Note: the PDK is modified. The flow below ran on ASAP7 with modified .lib files, in which the cells' delays, pin capacitances and power were randomly rescaled. The results are therefore not those of the original ASAP7. The other PDK files (.lef, .gds, wire RC) are unchanged.

### src/rtl/arith_arbiter_pkg.sv
// arith_arb_pkg: shared widths, FSM encoding and operand record for arith_arbiter
package arith_arb_pkg;
  localparam int DATA_W = 16;
  localparam int OP_W = 3;
  typedef enum logic [1:0] {IDLE = 2'd0, EXEC = 2'd1, RESP = 2'd2} state_t;
  typedef struct packed {
    logic [OP_W-1:0] op;
    logic [DATA_W-1:0] a;
    logic [DATA_W-1:0] b;
    logic cin;
    logic id;
  } opnd_t;
endpackage

### src/rtl/arith_arbiter_if.sv
// arith_arbiter_if: two requester channels plus the shared response bus
interface arith_arbiter_if;
  import arith_arb_pkg::*;
  logic r0_req_valid, r1_req_valid;
  logic r0_req_ready, r1_req_ready;
  logic [OP_W-1:0] r0_op, r1_op;
  logic [DATA_W-1:0] r0_a, r0_b, r1_a, r1_b;
  logic r0_use_carry, r1_use_carry;
  logic r0_rsp_valid, r1_rsp_valid;
  logic r0_rsp_ready, r1_rsp_ready;
  logic [DATA_W-1:0] rsp_result;
  logic rsp_carry, rsp_compare, busy;
  modport slave (
    input r0_req_valid, r1_req_valid, r0_op, r1_op, r0_a, r0_b, r1_a, r1_b,
    input r0_use_carry, r1_use_carry, r0_rsp_ready, r1_rsp_ready,
    output r0_req_ready, r1_req_ready, r0_rsp_valid, r1_rsp_valid,
    output rsp_result, rsp_carry, rsp_compare, busy
  );
  modport master (
    output r0_req_valid, r1_req_valid, r0_op, r1_op, r0_a, r0_b, r1_a, r1_b,
    output r0_use_carry, r1_use_carry, r0_rsp_ready, r1_rsp_ready,
    input r0_req_ready, r1_req_ready, r0_rsp_valid, r1_rsp_valid,
    input rsp_result, rsp_carry, rsp_compare, busy
  );
endinterface

### src/rtl/arith_arbiter_arithmetic.sv
// Arithmetic: 16-bit datapath; op 0 pass a, 1 a-b-cin (carry=borrow), 2 a+b+cin, 3 and, 4 or, 5 xor, 6 not a, 7 a+1
module Arithmetic
  import arith_arb_pkg::*;
(
  input  logic [OP_W-1:0]   op,
  input  logic [DATA_W-1:0] a,
  input  logic [DATA_W-1:0] b,
  input  logic              cin,
  output logic [DATA_W-1:0] alu_out,
  output logic              carry_out,
  output logic              compare
);
  logic [DATA_W:0] res, ea, eb, ec;
  assign ea = {1'b0, a};
  assign eb = {1'b0, b};
  assign ec = {{DATA_W{1'b0}}, cin};
  always_comb begin
    res = '0;
    case (op)
      3'd0: res = ea;
      3'd1: res = ea - eb - ec;
      3'd2: res = ea + eb + ec;
      3'd3: res = ea & eb;
      3'd4: res = ea | eb;
      3'd5: res = ea ^ eb;
      3'd6: res = {1'b0, ~a};
      default: res = ea + (DATA_W+1)'(1);
    endcase
  end
  assign alu_out = res[DATA_W-1:0];
  assign carry_out = res[DATA_W];
  assign compare = a == b;
endmodule

### src/rtl/arith_arbiter.sv
// arith_arbiter: round-robin two-requester sequencer around the shared Arithmetic unit
module arith_arbiter
  import arith_arb_pkg::*;
#(
  parameter int FIRST_PRIORITY = 0
) (
  input logic clk,
  input logic rst_n,
  arith_arbiter_if.slave bus
);
  state_t state, state_nx;
  opnd_t opnd;
  logic last_grant, grant, any_req, take_rsp;
  logic [1:0] flag;
  logic [DATA_W-1:0] alu_out, rsp_result;
  logic carry_out, compare, rsp_carry, rsp_compare;

  Arithmetic u_arith (
    .op(opnd.op),
    .a(opnd.a),
    .b(opnd.b),
    .cin(opnd.cin),
    .alu_out(alu_out),
    .carry_out(carry_out),
    .compare(compare)
  );

  always_comb begin
    any_req = bus.r0_req_valid | bus.r1_req_valid;
    grant = (bus.r0_req_valid & bus.r1_req_valid) ? ~last_grant : bus.r1_req_valid;
    take_rsp = opnd.id ? bus.r1_rsp_ready : bus.r0_rsp_ready;
    state_nx = state == IDLE ? (any_req ? EXEC : IDLE) :
               state == EXEC ? RESP :
               (state == RESP && !take_rsp) ? RESP : IDLE;
  end

  always_ff @(posedge clk or negedge rst_n) begin
    if (!rst_n) begin
      state <= IDLE;
      opnd <= '0;
      last_grant <= FIRST_PRIORITY == 0;
      flag <= '0;
      rsp_result <= '0;
      rsp_carry <= 1'b0;
      rsp_compare <= 1'b0;
    end else begin
      state <= state_nx;
      if (state == IDLE && any_req) begin
        opnd <= '{op: grant ? bus.r1_op : bus.r0_op,
                  a: grant ? bus.r1_a : bus.r0_a,
                  b: grant ? bus.r1_b : bus.r0_b,
                  cin: flag[grant] & (grant ? bus.r1_use_carry : bus.r0_use_carry),
                  id: grant};
        last_grant <= grant;
      end
      if (state == EXEC) begin
        rsp_result <= alu_out;
        rsp_carry <= carry_out;
        rsp_compare <= compare;
        flag[opnd.id] <= carry_out;
      end
    end
  end

  // ready is gated by rst_n so every output reads 0 while reset is held
  assign bus.r0_req_ready = rst_n && state == IDLE && any_req && !grant;
  assign bus.r1_req_ready = rst_n && state == IDLE && any_req && grant;
  assign bus.r0_rsp_valid = state == RESP && !opnd.id;
  assign bus.r1_rsp_valid = state == RESP && opnd.id;
  assign bus.rsp_result = rsp_result;
  assign bus.rsp_carry = rsp_carry;
  assign bus.rsp_compare = rsp_compare;
  assign bus.busy = state != IDLE;
endmodule

### src/flat_wrapper.sv
// flat-port wrapper written by rule: the top's interface ports become plain ports
module arith_arbiter_flat import arith_arb_pkg::*;
#(
  parameter int FIRST_PRIORITY = 0
)
  (clk, rst_n, bus_r0_req_valid, bus_r1_req_valid, bus_r0_op, bus_r1_op, bus_r0_a, bus_r0_b, bus_r1_a, bus_r1_b, bus_r0_use_carry, bus_r1_use_carry, bus_r0_rsp_ready, bus_r1_rsp_ready, bus_r0_req_ready, bus_r1_req_ready, bus_r0_rsp_valid, bus_r1_rsp_valid, bus_rsp_result, bus_rsp_carry, bus_rsp_compare, bus_busy);
  arith_arbiter_if bus_i ();
  input logic clk;
  input logic rst_n;
  input wire logic [$bits(bus_i.r0_req_valid)-1:0] bus_r0_req_valid;
  input wire logic [$bits(bus_i.r1_req_valid)-1:0] bus_r1_req_valid;
  input wire logic [$bits(bus_i.r0_op)-1:0] bus_r0_op;
  input wire logic [$bits(bus_i.r1_op)-1:0] bus_r1_op;
  input wire logic [$bits(bus_i.r0_a)-1:0] bus_r0_a;
  input wire logic [$bits(bus_i.r0_b)-1:0] bus_r0_b;
  input wire logic [$bits(bus_i.r1_a)-1:0] bus_r1_a;
  input wire logic [$bits(bus_i.r1_b)-1:0] bus_r1_b;
  input wire logic [$bits(bus_i.r0_use_carry)-1:0] bus_r0_use_carry;
  input wire logic [$bits(bus_i.r1_use_carry)-1:0] bus_r1_use_carry;
  input wire logic [$bits(bus_i.r0_rsp_ready)-1:0] bus_r0_rsp_ready;
  input wire logic [$bits(bus_i.r1_rsp_ready)-1:0] bus_r1_rsp_ready;
  output wire logic [$bits(bus_i.r0_req_ready)-1:0] bus_r0_req_ready;
  output wire logic [$bits(bus_i.r1_req_ready)-1:0] bus_r1_req_ready;
  output wire logic [$bits(bus_i.r0_rsp_valid)-1:0] bus_r0_rsp_valid;
  output wire logic [$bits(bus_i.r1_rsp_valid)-1:0] bus_r1_rsp_valid;
  output wire logic [$bits(bus_i.rsp_result)-1:0] bus_rsp_result;
  output wire logic [$bits(bus_i.rsp_carry)-1:0] bus_rsp_carry;
  output wire logic [$bits(bus_i.rsp_compare)-1:0] bus_rsp_compare;
  output wire logic [$bits(bus_i.busy)-1:0] bus_busy;
  assign bus_i.r0_req_valid = bus_r0_req_valid;
  assign bus_i.r1_req_valid = bus_r1_req_valid;
  assign bus_i.r0_op = bus_r0_op;
  assign bus_i.r1_op = bus_r1_op;
  assign bus_i.r0_a = bus_r0_a;
  assign bus_i.r0_b = bus_r0_b;
  assign bus_i.r1_a = bus_r1_a;
  assign bus_i.r1_b = bus_r1_b;
  assign bus_i.r0_use_carry = bus_r0_use_carry;
  assign bus_i.r1_use_carry = bus_r1_use_carry;
  assign bus_i.r0_rsp_ready = bus_r0_rsp_ready;
  assign bus_i.r1_rsp_ready = bus_r1_rsp_ready;
  assign bus_r0_req_ready = bus_i.r0_req_ready;
  assign bus_r1_req_ready = bus_i.r1_req_ready;
  assign bus_r0_rsp_valid = bus_i.r0_rsp_valid;
  assign bus_r1_rsp_valid = bus_i.r1_rsp_valid;
  assign bus_rsp_result = bus_i.rsp_result;
  assign bus_rsp_carry = bus_i.rsp_carry;
  assign bus_rsp_compare = bus_i.rsp_compare;
  assign bus_busy = bus_i.busy;
  arith_arbiter #(.FIRST_PRIORITY(FIRST_PRIORITY)) u_core (.clk(clk), .rst_n(rst_n), .bus(bus_i));
endmodule
### config.mk
export PLATFORM = asap7
export DESIGN_NAME = arith_arbiter_flat
export DESIGN_NICKNAME = d
export VERILOG_FILES = /design/src/rtl/arith_arbiter_pkg.sv /design/src/rtl/arith_arbiter_if.sv /design/src/rtl/arith_arbiter_arithmetic.sv /design/src/rtl/arith_arbiter.sv /design/src/flat_wrapper.sv
export SDC_FILE = /design/constraint.sdc
export NUM_CORES = 1
export LEC_CHECK = 0
export BC_NLDM_LIB_FILES = /design/modified/asap7sc7p5t_AO_RVT_FF_nldm_211120.lib /design/modified/asap7sc7p5t_INVBUF_RVT_FF_nldm_220122.lib /design/modified/asap7sc7p5t_OA_RVT_FF_nldm_211120.lib /design/modified/asap7sc7p5t_SIMPLE_RVT_FF_nldm_211120.lib /design/modified/asap7sc7p5t_SEQ_RVT_FF_nldm_220123.lib
export BUFFER_PORTS_ARGS = -buffer_cell BUFx2_ASAP7_75t_R
export CORE_MARGIN = 1
export CORE_UTILIZATION = 47
export CORNER = BC
export DETAILED_ROUTE_END_ITERATION = 10
export PLACE_DENSITY_LB_ADDON = 0.12
export SYNTH_ARGS = -nofsm -noshare
export SYNTH_HDL_FRONTEND = slang
export SYNTH_HIERARCHICAL = 1
export SYNTH_MINIMUM_KEEP_SIZE = 0
export SYNTH_SLANG_ARGS = --single-unit
### constraint.sdc
# times in ps, capacitances in fF
create_clock -name clk -period 590 [get_ports clk]
set_input_delay 118 -clock clk [delete_from_list [all_inputs] [get_ports clk]]
set_output_delay 118 -clock clk [all_outputs]
set_load 1 [all_outputs]
### asap7_excerpts/config.mk
# From asap7/config.mk (excerpt)
# The design's config.mk overrides what is set with ?=.
export DONT_USE_CELLS          = *x1p*_ASAP7* *xp*_ASAP7*
export DONT_USE_CELLS          += SDF* ICG*
export IO_PLACER_H             ?= M4
export IO_PLACER_V             ?= M5
export MIN_ROUTING_LAYER       ?= M2
export MIN_CLK_ROUTING_LAYER   ?= M4
export MAX_ROUTING_LAYER       ?= M7
### asap7_excerpts/tech.lef
# From asap7/lef/asap7_tech_1x_201209.lef (excerpt)
LAYER M1
  TYPE ROUTING ;
  DIRECTION VERTICAL ;
  PITCH 0.036 ;
  WIDTH 0.018 ;
END M1
LAYER M2
  TYPE ROUTING ;
  DIRECTION HORIZONTAL ;
  WIDTH 0.018 ;
  PITCH 0.045 0.036 ;
END M2
LAYER M3
  TYPE ROUTING ;
  DIRECTION VERTICAL ;
  PITCH 0.036 ;
  WIDTH 0.018 ;
END M3
LAYER M4
  TYPE ROUTING ;
  DIRECTION HORIZONTAL ;
  PITCH 0.048 ;
  WIDTH 0.024 ;
END M4
LAYER M5
  TYPE ROUTING ;
  DIRECTION VERTICAL ;
  PITCH 0.048 ;
  WIDTH 0.024 ;
END M5
LAYER M6
  TYPE ROUTING ;
  DIRECTION HORIZONTAL ;
  PITCH 0.064 ;
  WIDTH 0.032 ;
END M6
LAYER M7
  TYPE ROUTING ;
  DIRECTION VERTICAL ;
  PITCH 0.064 ;
  WIDTH 0.032 ;
  TYPE ROUTING ;
  DIRECTION VERTICAL ;
END M7
# From asap7/lef/asap7sc7p5t_28_R_1x_220121a.lef (excerpt)
SITE asap7sc7p5t
  CLASS CORE ;
  SIZE 0.054 BY 0.270 ;
END asap7sc7p5t
### asap7_excerpts/setRC.tcl
# From asap7/setRC.tcl (excerpt)
# kohm/um and fF/um, for estimates until the routed wires are extracted.
set_layer_rc -layer M2 -resistance 4.62311E-02 -capacitance 1.84542E-01
set_layer_rc -layer M3 -resistance 3.63251E-02 -capacitance 1.53955E-01
set_layer_rc -layer M4 -resistance 2.03083E-02 -capacitance 1.89434E-01
set_layer_rc -layer M5 -resistance 1.93005E-02 -capacitance 1.71593E-01
set_layer_rc -layer M6 -resistance 1.18619E-02 -capacitance 1.76146E-01
set_layer_rc -layer M7 -resistance 1.25311E-02 -capacitance 1.47030E-01
set_wire_rc -signal -resistance 3.23151E-02 -capacitance 1.73323E-01
set_wire_rc -clock -resistance 5.13971E-02 -capacitance 1.44549E-01
### asap7_excerpts/modified/cells.lib
/* Modified .lib (not the original ASAP7 values) */
/* An excerpt, not the whole library; the values are the modified ones that the flow read. Cells:
   for some kinds of gate, the type with the most instances after synthesis (run 1). It also covers
   part of the worst setup path after layout (run 1). Delay tables are given for some arcs of that
   path, cut to the rows and columns near its slews and loads. Where several tables fit an arc's
   edges, the slowest sets its delay; tables that set no delay on this path are left out. The other
   tables are samples, cut to their first index points. All files have the units and conditions of
   the first. Other cells, attributes and tables are omitted. */
/* /design/modified/asap7sc7p5t_AO_RVT_FF_nldm_211120.lib (modified) */
library (asap7sc7p5t_AO_RVT_FF_nldm_211120) {
  delay_model : table_lookup;
  capacitive_load_unit (1,ff);
  leakage_power_unit : "1pW";
  time_unit : "1ps";
  voltage_unit : "1V";
  nom_voltage : 0.77;
  lu_table_template (delay_template_7x7_x1) {
    variable_1 : input_net_transition;
    variable_2 : total_output_net_capacitance;
  }
  power_lut_template (power_template_7x7_x1) {
    variable_1 : input_transition_time;
    variable_2 : total_output_net_capacitance;
  }
  cell (AO211x2_ASAP7_75t_R) {
    area : 0.23328;
    pin (Y) {
      direction : output;
      function : "(A1 * A2) + (B) + (C)";
      max_capacitance : 92.16;
      timing () {
        related_pin : "A2";
        timing_sense : positive_unate;
        timing_type : combinational;
        cell_fall (delay_template_7x7_x1) {
          index_1 ("10, 20, 40");
          index_2 ("1.44, 2.88, 5.76");
          values ( \
            "19.3304, 21.9618, 26.3404", \
            "21.1553, 23.7973, 28.1795", \
            "23.838, 26.5104, 30.9753" \
          );
        }
      }
    }
    pin (A1) {
      direction : input;
      capacitance : 0.769261;
    }
    pin (A2) {
      direction : input;
      capacitance : 0.728947;
    }
    pin (B) {
      direction : input;
      capacitance : 0.695914;
    }
    pin (C) {
      direction : input;
      capacitance : 0.72693;
    }
  }
  cell (AO21x1_ASAP7_75t_R) {
    area : 0.08748;
    leakage_power () {
      value : 82.8353;
    }
    pin (Y) {
      direction : output;
      function : "(A1 * A2) + (B)";
      max_capacitance : 46.08;
      internal_power () {
        related_pin : "B";
        when : "(!A1 * !A2)";
        rise_power (power_template_7x7_x1) {
          index_1 ("5, 10");
          index_2 ("0.72, 1.44");
          values ( \
            "0.200546, 0.209981", \
            "0.190917, 0.19868" \
          );
        }
      }
    }
    pin (A1) {
      direction : input;
      capacitance : 0.477406;
    }
    pin (A2) {
      direction : input;
      capacitance : 0.488313;
    }
    pin (B) {
      direction : input;
      capacitance : 0.488537;
    }
  }
}
/* /design/modified/asap7sc7p5t_INVBUF_RVT_FF_nldm_220122.lib (modified) */
library (asap7sc7p5t_INVBUF_RVT_FF_nldm_211120) {
  lu_table_template (delay_template_7x7_x1) {
    variable_1 : input_net_transition;
    variable_2 : total_output_net_capacitance;
  }
  cell (BUFx2_ASAP7_75t_R) {
    area : 0.0729;
    leakage_power () {
      value : 46.0987;
    }
    pin (Y) {
      direction : output;
      function : "A";
      max_capacitance : 92.16;
      timing () {
        related_pin : "A";
        timing_sense : positive_unate;
        timing_type : combinational;
        cell_rise (delay_template_7x7_x1) {
          index_1 ("5, 10, 20");
          index_2 ("1.44, 2.88, 5.76");
          values ( \
            "16.0413, 18.9322, 24.0586", \
            "17.9688, 20.8524, 25.9819", \
            "21.3846, 24.2503, 29.3668" \
          );
        }
      }
    }
    pin (A) {
      direction : input;
      capacitance : 0.4097;
    }
  }
  cell (INVx1_ASAP7_75t_R) {
    area : 0.04374;
    leakage_power () {
      value : 28.0499;
    }
    pin (Y) {
      direction : output;
      function : "!A";
      max_capacitance : 46.08;
      timing () {
        related_pin : "A";
        timing_sense : negative_unate;
        timing_type : combinational;
        cell_fall (delay_template_7x7_x1) {
          index_1 ("5, 10, 20, 40, 80");
          index_2 ("0.72, 1.44, 2.88, 5.76");
          values ( \
            "7.13421, 9.69576, 14.7886, 24.9268", \
            "8.98385, 12.0638, 17.2819, 27.3214", \
            "11.3109, 15.4435, 21.8255, 32.2988", \
            "14.2136, 19.7854, 28.4153, 41.4198", \
            "17.6413, 25.118, 36.5119, 54.1529" \
          );
        }
      }
    }
    pin (A) {
      direction : input;
      capacitance : 0.533298;
    }
  }
}
/* /design/modified/asap7sc7p5t_OA_RVT_FF_nldm_211120.lib (modified) */
library (asap7sc7p5t_OA_RVT_FF_nldm_211120) {
  lu_table_template (delay_template_7x7_x1) {
    variable_1 : input_net_transition;
    variable_2 : total_output_net_capacitance;
  }
  cell (OA21x2_ASAP7_75t_R) {
    area : 0.10206;
    leakage_power () {
      value : 55.6447;
    }
    pin (Y) {
      direction : output;
      function : "(A1 * B) + (A2 * B)";
      max_capacitance : 92.16;
    }
    pin (A1) {
      direction : input;
      capacitance : 0.494686;
    }
    pin (A2) {
      direction : input;
      capacitance : 0.518792;
    }
    pin (B) {
      direction : input;
      capacitance : 0.509057;
    }
  }
  cell (OA221x2_ASAP7_75t_R) {
    area : 0.23328;
    pin (Y) {
      direction : output;
      function : "(A1 * B1 * C) + (A1 * B2 * C) + (A2 * B1 * C) + (A2 * B2 * C)";
      max_capacitance : 92.16;
      timing () {
        related_pin : "A1";
        timing_sense : positive_unate;
        timing_type : combinational;
        when : "(!A2 * B1 * B2 * C)";
        cell_fall (delay_template_7x7_x1) {
          index_1 ("10, 20, 40");
          index_2 ("1.44, 2.88");
          values ( \
            "40.0621, 44.1571", \
            "43.3094, 47.4125", \
            "50.0942, 54.2434" \
          );
        }
      }
    }
    pin (A1) {
      direction : input;
      capacitance : 0.769436;
    }
    pin (A2) {
      direction : input;
      capacitance : 0.820008;
    }
    pin (B1) {
      direction : input;
      capacitance : 0.75418;
    }
    pin (B2) {
      direction : input;
      capacitance : 0.807184;
    }
    pin (C) {
      direction : input;
      capacitance : 0.788479;
    }
  }
}
/* /design/modified/asap7sc7p5t_SIMPLE_RVT_FF_nldm_211120.lib (modified) */
library (asap7sc7p5t_SIMPLE_RVT_FF_nldm_250407) {
  lu_table_template (delay_template_7x7) {
    variable_1 : input_net_transition;
    variable_2 : total_output_net_capacitance;
  }
  power_lut_template (power_template_7x7) {
    variable_1 : input_transition_time;
    variable_2 : total_output_net_capacitance;
  }
  cell (AND2x2_ASAP7_75t_R) {
    area : 0.08748;
    pin (Y) {
      direction : output;
      function : "(A * B)";
      max_capacitance : 92.16;
      timing () {
        related_pin : "A";
        timing_sense : positive_unate;
        timing_type : combinational;
        cell_fall (delay_template_7x7) {
          index_1 ("10, 20, 40");
          index_2 ("1.44, 2.88, 5.76");
          values ( \
            "14.6759, 16.684, 20.1015", \
            "17.636, 19.6451, 23.0661", \
            "22.3226, 24.4204, 27.9159" \
          );
        }
      }
    }
    pin (A) {
      direction : input;
      capacitance : 0.486353;
    }
    pin (B) {
      direction : input;
      capacitance : 0.496229;
    }
  }
  cell (AND3x1_ASAP7_75t_R) {
    area : 0.08748;
    cell_leakage_power : 46.4273;
    leakage_power () {
      value : 46.4273;
    }
    pin (Y) {
      direction : output;
      function : "(A * B * C)";
      max_capacitance : 46.08;
    }
    pin (A) {
      direction : input;
      capacitance : 0.561857;
    }
    pin (B) {
      direction : input;
      capacitance : 0.526704;
    }
    pin (C) {
      direction : input;
      capacitance : 0.555059;
    }
  }
  cell (MAJx2_ASAP7_75t_R) {
    area : 0.13122;
    cell_leakage_power : 82.0775;
    leakage_power () {
      value : 82.0775;
    }
    pin (Y) {
      direction : output;
      function : "(A * B) + (A * C) + (B * C)";
      max_capacitance : 92.16;
      timing () {
        related_pin : "C";
        timing_sense : positive_unate;
        timing_type : combinational;
        when : "(!A * B)";
        cell_fall (delay_template_7x7) {
          index_1 ("20, 40");
          index_2 ("2.88, 5.76, 11.52");
          values ( \
            "34.8469, 40.5225, 50.4274", \
            "40.2571, 46.035, 56.0223" \
          );
        }
      }
    }
    pin (A) {
      direction : input;
      capacitance : 0.508269;
    }
    pin (B) {
      direction : input;
      capacitance : 0.963039;
    }
    pin (C) {
      direction : input;
      capacitance : 0.829336;
    }
  }
  cell (NAND2x1_ASAP7_75t_R) {
    area : 0.08748;
    cell_leakage_power : 62.7996;
    leakage_power () {
      value : 62.7996;
    }
    pin (Y) {
      direction : output;
      function : "(!A) + (!B)";
      max_capacitance : 46.08;
      timing () {
        related_pin : "A";
        timing_sense : negative_unate;
        timing_type : combinational;
        cell_rise (delay_template_7x7) {
          index_1 ("5, 10");
          index_2 ("0.72, 1.44, 2.88");
          values ( \
            "7.057, 8.87905, 12.4209", \
            "8.54852, 10.3815, 13.9474" \
          );
        }
      }
    }
    pin (A) {
      direction : input;
      capacitance : 1.01424;
    }
    pin (B) {
      direction : input;
      capacitance : 1.01572;
    }
  }
  cell (NOR2x1_ASAP7_75t_R) {
    area : 0.08748;
    cell_leakage_power : 24.3126;
    leakage_power () {
      value : 24.3126;
    }
    pin (Y) {
      direction : output;
      function : "(!A * !B)";
      max_capacitance : 46.08;
      timing () {
        related_pin : "A";
        timing_sense : negative_unate;
        timing_type : combinational;
        cell_rise (delay_template_7x7) {
          index_1 ("5, 10, 20");
          index_2 ("0.72, 1.44, 2.88");
          values ( \
            "9.54156, 12.1981, 17.3939", \
            "11.2554, 13.9967, 19.2186", \
            "13.4634, 16.7318, 22.5341" \
          );
        }
      }
    }
    pin (A) {
      direction : input;
      capacitance : 1.06765;
    }
    pin (B) {
      direction : input;
      capacitance : 1.08211;
    }
  }
  cell (OR3x1_ASAP7_75t_R) {
    area : 0.08748;
    cell_leakage_power : 42.956;
    leakage_power () {
      value : 42.956;
    }
    pin (Y) {
      direction : output;
      function : "(A) + (B) + (C)";
      max_capacitance : 46.08;
      timing () {
        related_pin : "B";
        timing_sense : positive_unate;
        timing_type : combinational;
        cell_fall (delay_template_7x7) {
          index_1 ("5, 10, 20");
          index_2 ("0.72, 1.44, 2.88");
          values ( \
            "24.5976, 27.8802, 33.3308", \
            "25.9517, 29.2257, 34.6697", \
            "28.7677, 32.039, 37.4947" \
          );
        }
      }
    }
    pin (A) {
      direction : input;
      capacitance : 0.457587;
    }
    pin (B) {
      direction : input;
      capacitance : 0.429231;
    }
    pin (C) {
      direction : input;
      capacitance : 0.452388;
    }
  }
  cell (TIEHIx1_ASAP7_75t_R) {
    area : 0.04374;
    cell_leakage_power : 0.838901;
    leakage_power () {
      value : 0.838901;
    }
    pin (H) {
      direction : output;
      function : "1";
    }
  }
  cell (XNOR2x2_ASAP7_75t_R) {
    area : 0.16038;
    cell_leakage_power : 92.619;
    leakage_power () {
      value : 92.619;
    }
    pin (Y) {
      direction : output;
      function : "(A * B) + (!A * !B)";
      max_capacitance : 92.16;
      timing () {
        related_pin : "A";
        timing_sense : non_unate;
        timing_type : combinational;
        cell_rise (delay_template_7x7) {
          index_1 ("5, 10, 20");
          index_2 ("1.44, 2.88");
          values ( \
            "21.3574, 23.6928", \
            "22.5474, 24.8884", \
            "24.6303, 26.9683" \
          );
        }
      }
      internal_power () {
        related_pin : "B";
        rise_power (power_template_7x7) {
          index_1 ("5, 10");
          index_2 ("1.44, 2.88, 5.76");
          values ( \
            "1.26845, 1.28847, 1.30545", \
            "1.25633, 1.27515, 1.29318" \
          );
        }
      }
    }
    pin (A) {
      direction : input;
      capacitance : 0.757568;
    }
    pin (B) {
      direction : input;
      capacitance : 0.710038;
    }
  }
}
/* /design/modified/asap7sc7p5t_SEQ_RVT_FF_nldm_220123.lib (modified) */
library (asap7sc7p5t_SEQ_RVT_FF_nldm_220123) {
  lu_table_template (delay_template_7x7) {
    variable_1 : input_net_transition;
    variable_2 : total_output_net_capacitance;
  }
  power_lut_template (passive_power_template_7x1) {
    variable_1 : input_transition_time;
  }
  cell (DFFASRHQNx1_ASAP7_75t_R) {
    area : 0.37908;
    leakage_power () {
      value : 110.589;
    }
    pin (QN) {
      direction : output;
      function : "IQN";
      max_capacitance : 46.08;
      timing () {
        related_pin : "CLK";
        timing_sense : non_unate;
        timing_type : rising_edge;
        cell_fall (delay_template_7x7) {
          index_1 ("10, 20");
          index_2 ("0.72, 1.44, 2.88, 5.76");
          values ( \
            "40.3379, 44.4966, 51.1922, 61.4004", \
            "43.3082, 47.4603, 54.165, 64.3738" \
          );
        }
      }
    }
    pin (CLK) {
      direction : input;
      capacitance : 0.432711;
      internal_power () {
        when : "(!D * !RESETN * !SETN * !QN)";
        rise_power (passive_power_template_7x1) {
          index_1 ("5, 10, 20");
          values ( \
            "0.404745, 0.398889, 0.393216" \
          );
        }
      }
    }
    pin (D) {
      direction : input;
      capacitance : 0.536149;
    }
    pin (RESETN) {
      direction : input;
      capacitance : 0.690502;
    }
    pin (SETN) {
      direction : input;
      capacitance : 1.00144;
    }
    ff (IQN,IQNN) {
      clear : "!SETN";
      clocked_on : "CLK";
      next_state : "!D";
      preset : "!RESETN";
    }
  }
}
(results with the modified .lib)
Word level (Yosys, flattened, before mapping)
Cells that the tools add are included.

cells by class
  add/sub/neg operators = 5
  bitwise operators = 8
  reduce and logical (&&, ||, !) cells = 15
  multiplexer cells = 16
  order comparisons = 3
  equality and inequality tests = 9

operators by type and width
  cell                     count
  $pmux W17 S7             1
  $mux W16                 2
  $add A16 B1 Y17 const B  1
  $add A16 B16 Y17         1
  $add A17 B1 Y17          1
  $sub A16 B16 Y17         1
  $sub A17 B1 Y17          1
  $and A16 B16 Y16         1
  $eq A16 B16 Y1           1
  $not A16 Y16             1
  $or A16 B16 Y16          1
  $xor A16 B16 Y16         1
  $eq A3 B3 Y1 const B     3
  $logic_and A1 B1 Y1      9
  $mux W1                  7
  $eq A3 B2 Y1 const B     2
  $mux W2                  3
  $lt A1 B2 Y1 const B     2
  $eq A3 B1 Y1 const B     1
  $logic_not A1 Y1         3
  $logic_not A3 Y1         1
  $mux W3                  1
  $and A1 B1 Y1            2
  $bwmux W2                1
  8 further kinds          8

storage, ports and cells
  output and inout bits = 23
  word-level logic and storage cells = 67
  input port bits = 78
  bits in registers = 60

Logic depth before layout (Yosys ltp)
Gate-level depths: netlist (run 1).

  depth after elaboration = 6
  gate-level depth with buffers = 17
  mapped depth without buffers = 16

Hierarchy
Netlist (run 1), hierarchy kept.

modules (own cells, without submodules)
  module         area an instance (µm²)  seq. area each (µm²)  cells an instance  times used
  Arithmetic     53.552                  0.000                 515                1
  arith_arbiter  48.391                  22.745                354                1

Least setup slack after synthesis (run 1)
No wires, ideal clock.

  kind = register -> register
  start = register u_core/opnd[2] (netlist bit)
  end = register u_core.rsp_result[14], in the netlist u_core/bus.rsp_result[14]
  path slack = 162.0 ps
  buffers on the path = 1
  clock period less this slack = 428.0 ps
  library setup time = 15.7 ps
  data arrival time = 412.3 ps
  cell stages (with the launch flop) = 18
  data required time = 574.3 ps
  cell sequence = DFFASRHQNx1 -> INVx1 -> INVx1 -> MAJx2 -> INVx1 -> FAx1 -> INVx1 -> MAJx2 -> AO211x2 -> AO22x2 -> OA221x2 -> OR3x1 -> AND2x2 -> XOR2x2 -> AO221x1 -> BUFx2 -> AND3x1 -> AO21x1

on the way
  cells in the longest elaborated chain, start to end = 3

RTL lines
  item                                                         RTL line                                                        text
  start, declared                                              arith_arbiter.sv:12                                             opnd_t opnd;
  start signal, assigned                                       arith_arbiter.sv:49                                             opnd <= '{op: grant ? bus.r1_op : bus.r0_op,
  $add A16 B16 Y17 / $sub A16 B16 Y17 (equally long branches)  arith_arbiter_arithmetic.sv:22, arith_arbiter_arithmetic.sv:21
  $add A17 B1 Y17 / $sub A17 B1 Y17 (equally long branches)    arith_arbiter_arithmetic.sv:22, arith_arbiter_arithmetic.sv:21
  $pmux W17 S7 (*)                                             arith_arbiter_arithmetic.sv:19                                  case (op)
  net u_core.alu_out[14]                                       arith_arbiter.sv:15                                             logic [DATA_W-1:0] alu_out, rsp_result;
  end signal, assigned                                         arith_arbiter.sv:57                                             rsp_result <= alu_out;
  end, declared                                                arith_arbiter.sv:15

The timed path passes the listed nets; every way through them passes the cells marked *.
A chain may end at the register's enable or synchronous reset.

Worst setup path in the final report (run 1)
  start = register u_core/opnd[18] (netlist bit)
  end = register u_core.flag[0]

on the way
  cells in the longest elaborated chain, start to end = 4

RTL lines
  item                                                         RTL line                                                        text
  $add A16 B16 Y17 / $sub A16 B16 Y17 (equally long branches)  arith_arbiter_arithmetic.sv:22, arith_arbiter_arithmetic.sv:21
  $add A17 B1 Y17 / $sub A17 B1 Y17 (equally long branches)    arith_arbiter_arithmetic.sv:22, arith_arbiter_arithmetic.sv:21
  $pmux W17 S7 (*)                                             arith_arbiter_arithmetic.sv:19
  net u_core.carry_out                                         arith_arbiter.sv:16                                             logic carry_out, compare, rsp_carry, rsp_compare;
  $bwmux W2 (*)                                                arith_arbiter.sv:60                                             flag[opnd.id] <= carry_out;
  end signal, assigned by index                                arith_arbiter.sv:60
  end, declared                                                arith_arbiter.sv:14                                             logic [1:0] flag;

Marks and branches as above.

Use of the excerpt's cells after synthesis (run 1)
instances and area
  library cell      count  area of all instances (µm²)
  AO21x1            127    11.110
  INVx1             105    4.593
  OA21x2            72     7.348
  DFFASRHQNx1       60     22.745
  NAND2x1           58     5.074
  BUFx2             56     4.082
  XNOR2x2           51     8.179
  AND3x1            46     4.024
  AND2x2            43     3.762
  MAJx2             22     2.887
  OR3x1             14     1.225
  NOR2x1            11     0.962
  AO211x2           1      0.233
  OA221x2           1      0.233
  TIEHIx1           1      0.044
  other types (29)  201    25.442
  total             869    101.943

Worst setup path after layout (run 1), arc by arc
With extracted wires. A load is pins plus wire; the timer also models wire resistance, so a delay can differ from the table's value at that load.

start of the path
  kind = register -> register
  clock arrival at the launching flip-flop = 56.2 ps

arc by arc
  library cell  pins       edge in and out  input wire delay (ps)  input slew (ps)  fanout  load capacitance (fF)  arc delay (ps)
  DFFASRHQNx1   CLK -> QN  rise -> fall     0.0                    18.9             2       1.56                   47.6
  INVx1         A -> Y     fall -> rise     0.0                    20.9             10      7.79                   44.2
  MAJx2         B -> Y     rise -> rise     0.7                    77.3             2       1.36                   43.3
  INVx1         A -> Y     rise -> fall     0.2                    13.5             1       1.35                   12.8
  FAx1          CI -> CON  fall -> rise     0.1                    15.4             1       0.59                   21.4
  INVx1         A -> Y     rise -> fall     0.0                    47.6             2       1.81                   23.1
  MAJx2         C -> Y     fall -> fall     0.1                    29.8             4       3.16                   38.0
  AO211x2       A2 -> Y    fall -> fall     0.2                    19.3             1       0.51                   19.3
  AO22x2        A1 -> Y    fall -> fall     0.0                    7.6              3       2.34                   22.6
  OA221x2       A1 -> Y    fall -> fall     0.2                    11.5             3       2.81                   44.2
  OR3x1         A -> Y     fall -> fall     0.5                    20.0             1       0.74                   28.4
  AND2x2        A -> Y     fall -> fall     0.1                    11.0             2       1.69                   15.3
  OA21x2        A1 -> Y    fall -> fall     0.2                    7.2              1       0.59                   23.3
  OR3x1         C -> Y     fall -> fall     0.1                    8.6              3       2.03                   31.5
  OR3x1         B -> Y     fall -> fall     0.3                    19.8             1       0.51                   27.8
  AND2x2        A -> Y     fall -> fall     0.0                    10.9             1       0.64                   13.8

end of the path
  data arrival time = 515.7 ps
  data required time = 646.3 ps
  path slack = 130.7 ps

(results with the modified .lib)
==> out/metrics.csv, run 1 <==
metric;value;unit
status;finished clean;
drt-total-wl;2290;µm
rrSetupSlack;131;ps
drive_above_1_share;40.7;%
dieArea;280;µm²
n_fill_cell;1235;
cts_sinks;60;
ctsResizeCount;0;
drcViolationCount;0;
crit_type;reg2reg;
maxSlewHeadroom;36.3;%
yosys_warnings;34;
place_hpwl;1700;µm
syn_avg_cell_area;0.117;µm²
cts_tree;done;
start_util;47.6;%
async_flop_share;100;%
clock_skew;4.30;ps
finalSetupViolations;0;
whs_path_depth;2;
wl_per_cell;2.13;µm
hold_viol;0;
post-route-min-period;459;ps
worstSetupEndpointType;register;
cts.clk_slew.worst_paths;20;ps
min_period_over_period;77.9;%
grt_pass1_wl;3650;µm
critPathMaxFanout;10;
postCtsSetupBuffers;0;
numCtsBuffers;9;
rr_worst_depth;15;
final_common_cell;AO21x1;
overflow;0;
syn2layout_area_growth;7.49;%
core_area;214;µm²
fmax;2180;MHz
n_antenna_cell;0;
synth_area;102;µm²
max_cap_violations;0;
whs_endpoint;u_core/bus.rsp_result[9];
post_drt_via_cell_ratio;7.38;
cp_data_required_time;646;ps
drv_slew;0;
cts-root-buf;BUFx4;
min_path_type;reg2reg;
ant_nets;0;
regToRegEndpoint;u_core/flag[0];
cts.path.max_buffers;2;
grt_usage;9.93;%
worstPathArrival;516;ps
htreeDepth;3;
drtIter0Drc;217;
grt_start_max_net_pins;74;
ys.flop_type;DFFASRHQNx1;
grt_setup_unrepaired;no;
nets;1040;
tns;0;ps
clock_latency;58;ps
yosysUniqueCellTypes;44;
routabilityCongestion;0.576;
buffer_ports.inserted;100;
final_cell_mix;AO21x1, INVx1, BUFx2, OA21x2;
r2r-start;u_core/opnd[18];
std_cell_rows;54;
die_w;16.7;µm
worst_pin_slew;204;ps
dr.pass1.iters;4;
grt_pass1_vias;7140;
crit_path_start_kind;register;
seq_area_frac_synth;22.3;%
fp.dieH;16.7;µm
hp-start;u_core/bus.rsp_result[9];
ctsHoldBuffers;0;
num_vias;7920;
synth_cells;869;
synth_seq_cells;60;
io_pins;101;
==> flip-flops by register name, indices dropped and copies added (netlist names) <==
register	cells
u_core/state	2
u_core/bus.rsp_result	16
u_core/last_grant	1
u_core/bus.rsp_compare	1
u_core/bus.rsp_carry	1
u_core/opnd	37
u_core/flag	2
==> cells by family after synthesis <==
group                    after synthesis  share of synthesized area [%]
adder cells (fa/ha/maj)               24                           3.23
AND/OR/NAND/NOR                      206                           18.3
buffers and inverters                196                           12.7
flip-flops                            60                           22.3
XOR/XNOR                              65                           10.2
AO/OA/AOI/OAI                        317                           33.2
other                                  1                         0.0429
==> cells in the mapped netlist (all sizes together), types with 4 or more instances <==
master	count	share of area, %
AND2	43	3.7
AND3	46	3.9
AND4	11	1.1
AND5	4	0.46
AO21	127	11
AO221	16	2.3
AO32	15	1.7
AOI21	10	1.1
BUF	86	7.9
DFFASRHQN	60	22
INV	110	4.8
MAJ	22	2.8
NAND2	58	5.0
NOR2	11	0.94
OA21	72	7.2
OA211	46	5.3
OAI21	7	0.80
OAI22	9	1.3
OR2	8	0.69
OR3	14	1.2
OR4	6	0.60
XNOR2	52	8.2
XOR2	13	2.0
==> critical path: stages, from the launching register on <==
cell,delay (ps)
DFFASRHQNx1,48
INVx1,44
MAJx2,43
INVx1,13
FAx1,21
INVx1,23
MAJx2,38
AO211x2,19
AO22x2,23
OA221x2,44
OR3x1,28
AND2x2,15
OA21x2,23
OR3x1,32
OR3x1,28
AND2x2,14
==> area by class of cell <==
cell class	count	area [µm²]	area share [%]
Inverter	110	4.90	4.47
Tie cell	60	2.62	2.39
Multi-Input combinational cell	612	66.2	60.4
Clock inverter	5	0.714	0.652
Clock buffer	11	1.34	1.22
Tap cell	108	3.15	2.87
Timing Repair Buffer	107	7.90	7.21
Sequential cell	60	22.7	20.8
==> per-layer routing <==
| metal | up-vias | routed length, µm | global-route usage (%) |
|---|---|---|---|
| M2 | 4359 | 1010 | 25.6 |
| M1 | 3121 | - | - |
| M7 | - | 0 | 0 |
| M4 | 40 | 177 | 2.78 |
| M3 | 400 | 1060 | 18.5 |
| M6 | 0 | 0 | 0 |
| M5 | 0 | 34 | 1.66 |
==> worst max-delay path by stage <==
stage,startpoint,to,slack [ps],depth (start not counted)
final,u_core/opnd[18],u_core/flag[0],131,15
after global routing,u_core/opnd[18],u_core/flag[0],118,15
after CTS,u_core/opnd[18],u_core/flag[0],130,15
after floorplan,u_core/opnd[2],u_core/bus.rsp_result[14],162,17
after global placement,u_core/opnd[18],u_core/flag[0],135,15
after detailed placement,u_core/opnd[18],u_core/flag[0],131,15
==> per-stage QoR <==
stage          instances  cell area (µm²)  hold WS [ps]  util, %  worst slack [ps]
2_1_floorplan        928              105          51.3        -               162
3_3_place_gp        1057              108          52.8     50.2               135
3_5_place_dp        1057              108          52.8     50.2               131
4_1_cts             1073              110          53.4     51.2               130
5_1_grt             1073              110          54.9     51.2               118
6_report            1073              110          53.1     51.2               131
Power of run 1 is left out: the tool's default activity adds up to more than one toggle a clock period on the data nets, which glitch-free logic cannot reach.
==> run 2, diff against run 1 <==
==> constraint.sdc (replaced) <==
# times in ps, capacitances in fF
create_clock -name clk -period 450 [get_ports clk]
set_input_delay 90 -clock clk [delete_from_list [all_inputs] [get_ports clk]]
set_output_delay 90 -clock clk [all_outputs]
set_load 1 [all_outputs]
(results with the modified .lib)
==> run 2 against run 1 <==
- sequential share of layout area fell by 0.21 points
- wire length rose by 1.4%
- core utilization rose by 0.52 points
- final cell count rose by 1.6%
- clock skew fell by 0.96 ps
- die area did not move
- count of clock-buffer cells in the layout did not move
- global-route usage barely moved
- register-to-register slack got worse by 110 ps
==> out/metrics.csv, run 2 (same netlist as run 1, synthesis figures left out) <==
metric;value;unit;change
drt-total-wl;2320;µm;+1.4%
placed_area;109;µm²;+1.5%
hold_viol;0;;unchanged
crit_chain;INVx1 -> INVx1 -> MAJx2 -> INVx1 -> FAx1 -> INVx1 -> MAJx2 -> AO211x2 -> AO22x2 -> OA221x2 -> OR3x1 -> AND2x2 -> OA21x2 -> OR3x1 -> OR3x1 -> AND2x2;;
syn2layout_area_growth;8.58;%;
drv_slew;0;;unchanged
drtIter0Drc;275;;+27%
grt_pass1_wl;3620;µm;-0.99%
cts.path.max_buffers;2;;unchanged
grt_setup_unrepaired;no;;
stdcell_area;111;µm²;+1.0%
dr.pass1.iters;4;;unchanged
clock_skew;3.33;ps;-0.962 ps
wl_per_cell;2.13;µm;-0.14%
drive_above_1_share;41.8;%;+1.0 points
multiInputGateArea;66.2;µm²;unchanged
ctsResizeCount;0;;unchanged
start_util;47.6;%;unchanged
cp_top_family;simple AND/OR/NAND/NOR gates;;
worstPathArrival;488;ps;-28 ps
cts_sinks;60;;unchanged
critPathMaxFanout;4;;-6
min_period_over_period;96.5;%;+19 points
regArea;22.7;µm²;unchanged
n_antenna_cell;0;;unchanged
buffer_ports.inserted;100;;unchanged
crit_type;reg2reg;;
ant_nets;0;;unchanged
cp_data_required_time;504;ps;-143 ps
final_common_cell;AO21x1;;
min_path_type;in2async;;
drcViolationCount;0;;unchanged
io_pins;101;;unchanged
tns;0;ps;unchanged
n_fill_cell;1270;;+2.8%
nets;1058;;+1.7%
largest_reg_flops;37;;unchanged
grt_usage;9.97;%;+0.041 points
status;finished clean;;
core_area;214;µm²;unchanged
num_vias;8064;;+1.8%
overflow;0;;unchanged
cts_tree;done;;
cp_slowest_cell;DFFASRHQNx1;;
cts.clk_slew.worst_paths;20;ps;about the same
die_w;16.7;µm;unchanged
max_flop_register;u_core/opnd;;
fmax;2300;MHz;+5.8%
fp.dieH;16.7;µm;unchanged
crit_path_start_kind;register;;
worst_pin_slew;169;ps;-34.3 ps
final_cell_mix;AO21x1, INVx1, BUFx2, OA21x2;;
fin_hold_ws;29.8;ps;-23.3 ps
std_cell_rows;54;;unchanged
max_cap_violations;0;;unchanged
grt_pass1_vias;7120;;-0.28%
routabilityCongestion;0.566;;-1.7%
finalSetupViolations;0;;unchanged
cpMostUsedCell;INVx1;;
cts-root-buf;BUFx4;;
slowest_delay;48;ps;about the same
ctsHoldBuffers;0;;unchanged
final_core_util;51.7;%;+0.52 points
clock_latency;57;ps;about the same
maxSlewHeadroom;47.1;%;+11 points
dieArea;280;µm²;unchanged
rrSetupSlack;16;ps;-115 ps
post_drt_via_cell_ratio;7.40;;+0.23%
postCtsSetupBuffers;0;;unchanged
post-route-min-period;434;ps;-25.0 ps
worstSetupEndpointType;register;;
htreeDepth;3;;unchanged
grt_start_max_net_pins;74;;unchanged
numCtsBuffers;9;;unchanged
reg.largest.list;u_core/opnd (37), u_core/bus.rsp_result (16);;
crit_buf_inv;4;;+1
place_hpwl;1740;µm;+2.1%
[run 2: cell types whose count changed in the layout (fill, tap and decap cells not counted)]
cell,change
BUFx16f,-1
BUFx3,+17
BUFx4,-1
BUFx6f,+3
CKINVDCx5p33,-1
INVx3,+2
INVx4,+1
INVx5,-3
[run 2: per-layer routing]
| layer | vias up | wire, µm | global-route usage, % |
|---|---|---|---|
| M1 | 3156 | - | - |
| M5 | 0 | 49 | 2.30 |
| M4 | 49 | 192 | 2.62 |
| M7 | - | 0 | 0 |
| M6 | 0 | 0 | 0 |
| M3 | 383 | 1090 | 18.7 |
| M2 | 4476 | 994 | 25.1 |
[run 2: layout make-up]
class / instances / area share, %
tie: 60 / 2.37
timing repair buffer: 125 / 8.61
multi-input combinational: 612 / 59.8
sequential: 60 / 20.5
clock buffer: 11 / 1.09
clock inverter: 4 / 0.290
inverter: 110 / 4.43
tap: 108 / 2.85
[run 2: worst paths after layout]
path / startpoint / end / cells past startpoint
setup / recovery: u_core/opnd[1] / u_core/flag[0] / 16
hold / removal: rst_n / u_core/opnd[17] / 1
setup reg to reg: u_core/opnd[1] / u_core/flag[0] / 16
hold reg to reg: u_core/bus.rsp_result[13] / u_core/bus.rsp_result[13] / 2
max in group asynchronous: rst_n / u_core/opnd[5] / 2
min in group clk: u_core/bus.rsp_result[13] / u_core/bus.rsp_result[13] / 2
[run 2: through the flow]
step | instances | setup WS, ps
floorplan | 928 | 22.0
global placement | 1075 | 22.2
detailed placement | 1075 | 18.6
CTS | 1090 | 15.5
global route | 1090 | 5.12
finish | 1090 | 15.7
[run 2: worst register-to-register path, stage delays in order (launching register included)]
cell	delay [ps]
DFFASRHQNx1	48
INVx1	18
INVx1	19
MAJx2	27
INVx1	12
FAx1	22
INVx1	20
MAJx2	37
AO211x2	20
AO22x2	23
OA221x2	45
OR3x1	29
AND2x2	15
OA21x2	23
OR3x1	32
OR3x1	28
AND2x2	14
Power of run 2 is left out for the same reason.
==> run 3, diff against run 2 <==
--- a/config.mk
+++ b/config.mk
@@ -6,11 +6,13 @@
 export NUM_CORES = 1
 export LEC_CHECK = 0
 export BC_NLDM_LIB_FILES = /design/modified/asap7sc7p5t_AO_RVT_FF_nldm_211120.lib /design/modified/asap7sc7p5t_INVBUF_RVT_FF_nldm_220122.lib /design/modified/asap7sc7p5t_OA_RVT_FF_nldm_211120.lib /design/modified/asap7sc7p5t_SIMPLE_RVT_FF_nldm_211120.lib /design/modified/asap7sc7p5t_SEQ_RVT_FF_nldm_220123.lib
-export BUFFER_PORTS_ARGS = -buffer_cell BUFx2_ASAP7_75t_R
+export CELL_PAD_IN_SITES_DETAIL_PLACEMENT = 1
+export CELL_PAD_IN_SITES_GLOBAL_PLACEMENT = 2
 export CORE_MARGIN = 1
-export CORE_UTILIZATION = 47
+export CORE_UTILIZATION = 41
 export CORNER = BC
 export DETAILED_ROUTE_END_ITERATION = 10
+export DONT_BUFFER_PORTS = 1
 export PLACE_DENSITY_LB_ADDON = 0.12
 export SYNTH_ARGS = -nofsm -noshare
 export SYNTH_HDL_FRONTEND = slang
(results with the modified .lib)
==> run 3 against run 2 <==
- worst hold slack got worse by 19 ps
- final cell count decreased by 8.4%
- flip-flop and latch count unchanged
- critical endpoint unchanged
- via count decreased by 1.3%
- setup slack lost 4.1 ps
- register-to-register slack worse by 4 ps
- critical path depth is the same
- core utilization down 9.3 points
- die area rose by 13%
==> out/metrics.csv, run 3 (same netlist as run 1, synthesis figures left out) <==
metric;value;unit;change
grt_pass1_vias;7339;;+3.1%
multiInputGateArea;66.2;µm²;unchanged
cp.depth;16;;unchanged
drcViolationCount;0;;unchanged
crit_path_start_kind;register;;
dr_wl_m3;1270;µm;+17%
maxSlewHeadroom;51.0;%;+3.9 points
status;finished clean;;
final_common_cell;AO21x1;;
critPathMaxFanout;4;;unchanged
clock_latency;59;ps;+2 ps
cts_sinks;60;;unchanged
grt_usage;9.83;%;-0.14 points
post-route-min-period;438;ps;+4.13 ps
clock_skew;4.45;ps;+1.12 ps
min_period_over_period;97.4;%;+0.92 points
wl_per_cell;2.64;µm;+24%
worstPathArrival;493;ps;+5 ps
crit_buf_inv;4;;unchanged
fmax;2280;MHz;-0.94%
core_area;246;µm²;+15%
cts_tree;done;;
fp.dieH;17.8;µm;+6.2%
post_drt_via_cell_ratio;7.98;;+7.9%
std_cell_rows;58;;+7.4%
overflow;0;;unchanged
crit_type;reg2reg;;
cts.path.max_buffers;2;;unchanged
rr_worst_depth;16;;unchanged
cp_top_family;simple AND/OR/NAND/NOR gates;;
crit_chain;INVx1 -> INVx2 -> MAJx2 -> INVx1 -> FAx1 -> INVx1 -> MAJx2 -> AO211x2 -> AO22x2 -> OA221x2 -> OR3x1 -> AND2x2 -> OA21x2 -> OR3x1 -> OR3x1 -> AND2x2;;
drtIter0Drc;175;;-36%
syn2layout_area_growth;2.35;%;
cp_data_required_time;504;ps;about the same
io_pins;101;;unchanged
grt_pass1_wl;4000;µm;+10%
cp_slowest_cell;DFFASRHQNx1;;
drt-total-wl;2640;µm;+14%
drive_above_1_share;35.4;%;-6.4 points
wl_m2;1120;µm;+13%
drv_slew;0;;unchanged
slowest_delay;48;ps;about the same
place_hpwl;2000;µm;+15%
ant_nets;0;;unchanged
reg.largest.list;u_core/opnd (37), u_core/bus.rsp_result (16);;
hold_viol;0;;unchanged
n_fill_cell;1606;;+26%
min_path_type;in2async;;
routabilityCongestion;0.599;;+5.9%
final_core_util;42.4;%;-9.3 points
start_util;41.4;%;-6.2 points
final_cell_mix;AO21x1, INVx1, OA21x2, DFFASRHQNx1, TIEHIx1;;
largest_reg_flops;37;;unchanged
regArea;22.7;µm²;unchanged
dieArea;316;µm²;+13%
setup_ws;11.6;ps;-4.13 ps
dr.pass1.iters;4;;unchanged
n_antenna_cell;0;;unchanged
max_cap_violations;0;;unchanged
worstSetupEndpointType;register;;
num_vias;7963;;-1.3%
grt_start_max_net_pins;63;;-15%
finalSetupViolations;0;;unchanged
buffer_ports.inserted;0;;-100%
wl_m4;200;µm;+4.2%
cts-root-buf;BUFx4;;
numCtsBuffers;9;;unchanged
worst_pin_slew;157;ps;-12.5 ps
nets;957;;-9.5%
htreeDepth;3;;unchanged
die_w;17.8;µm;+6.2%
max_flop_register;u_core/opnd;;
dp_slack;12.0;ps;-6.59 ps
cts.clk_slew.worst_paths;21;ps;about the same
run 3: cell count changes in the layout (fill, tap and decap cells not counted), sizes merged:
cell / previous run / this run
INV: 114 / 113
BUF: 136 / 37
run 3: worst paths after layout:
| kind | start | endpoint | slack (ps) |
|---|---|---|---|
| hold reg to reg | u_core/opnd[21] | u_core/opnd[21] | 53 |
| min in group clk | bus_r1_rsp_ready | u_core/state[1] | 50 |
| hold / removal | rst_n | u_core/bus.rsp_result[7] | 11 |
| setup / recovery | u_core/opnd[1] | u_core/flag[0] | 12 |
| setup reg to reg | u_core/opnd[1] | u_core/flag[0] | 12 |
| max in group asynchronous | rst_n | u_core/last_grant | 403 |
run 3: stage by stage:
stage	hold WS [ps]	cells	cell area [µm²]	TNS, ps
finish	10.7	998	104	0
global route	6.22	998	104	-0.768
CTS	8.48	997	104	0
detailed placement	53.0	981	102	0
global placement	53.1	981	102	0
floorplan	51.3	928	105	0
run 3: area by class of cell:
cell class | count | area share, %
Clock buffer | 13 | 1.94
Clock inverter | 3 | 0.252
Inverter | 110 | 4.72
Multi-Input combinational cell | 612 | 63.5
Sequential cell | 60 | 21.8
Tap cell | 116 | 3.24
Tie cell | 60 | 2.52
Timing Repair Buffer | 24 | 2.07
run 3: timing repair:
| action | in CTS | in global routing |
|---|---|---|
| setup endpoints to repair | 0 | 1 |
| hold buffers | 0 | 0 |
| setup buffers | 0 | 1 |
| gates resized for setup | 0 | 2 |
run 3: per-layer routing:
layer  part of all wire (%)  up-vias  global-route usage, %
M7                        0        -                      0
M6                        0        0                      0
M5                      1.7        0                   1.64
M4                      7.6       53                   2.54
M3                       48      426                   19.7
M2                       43     4529                   24.0
M1                        -     2955                      -
Power of run 3 is left out for the same reason.
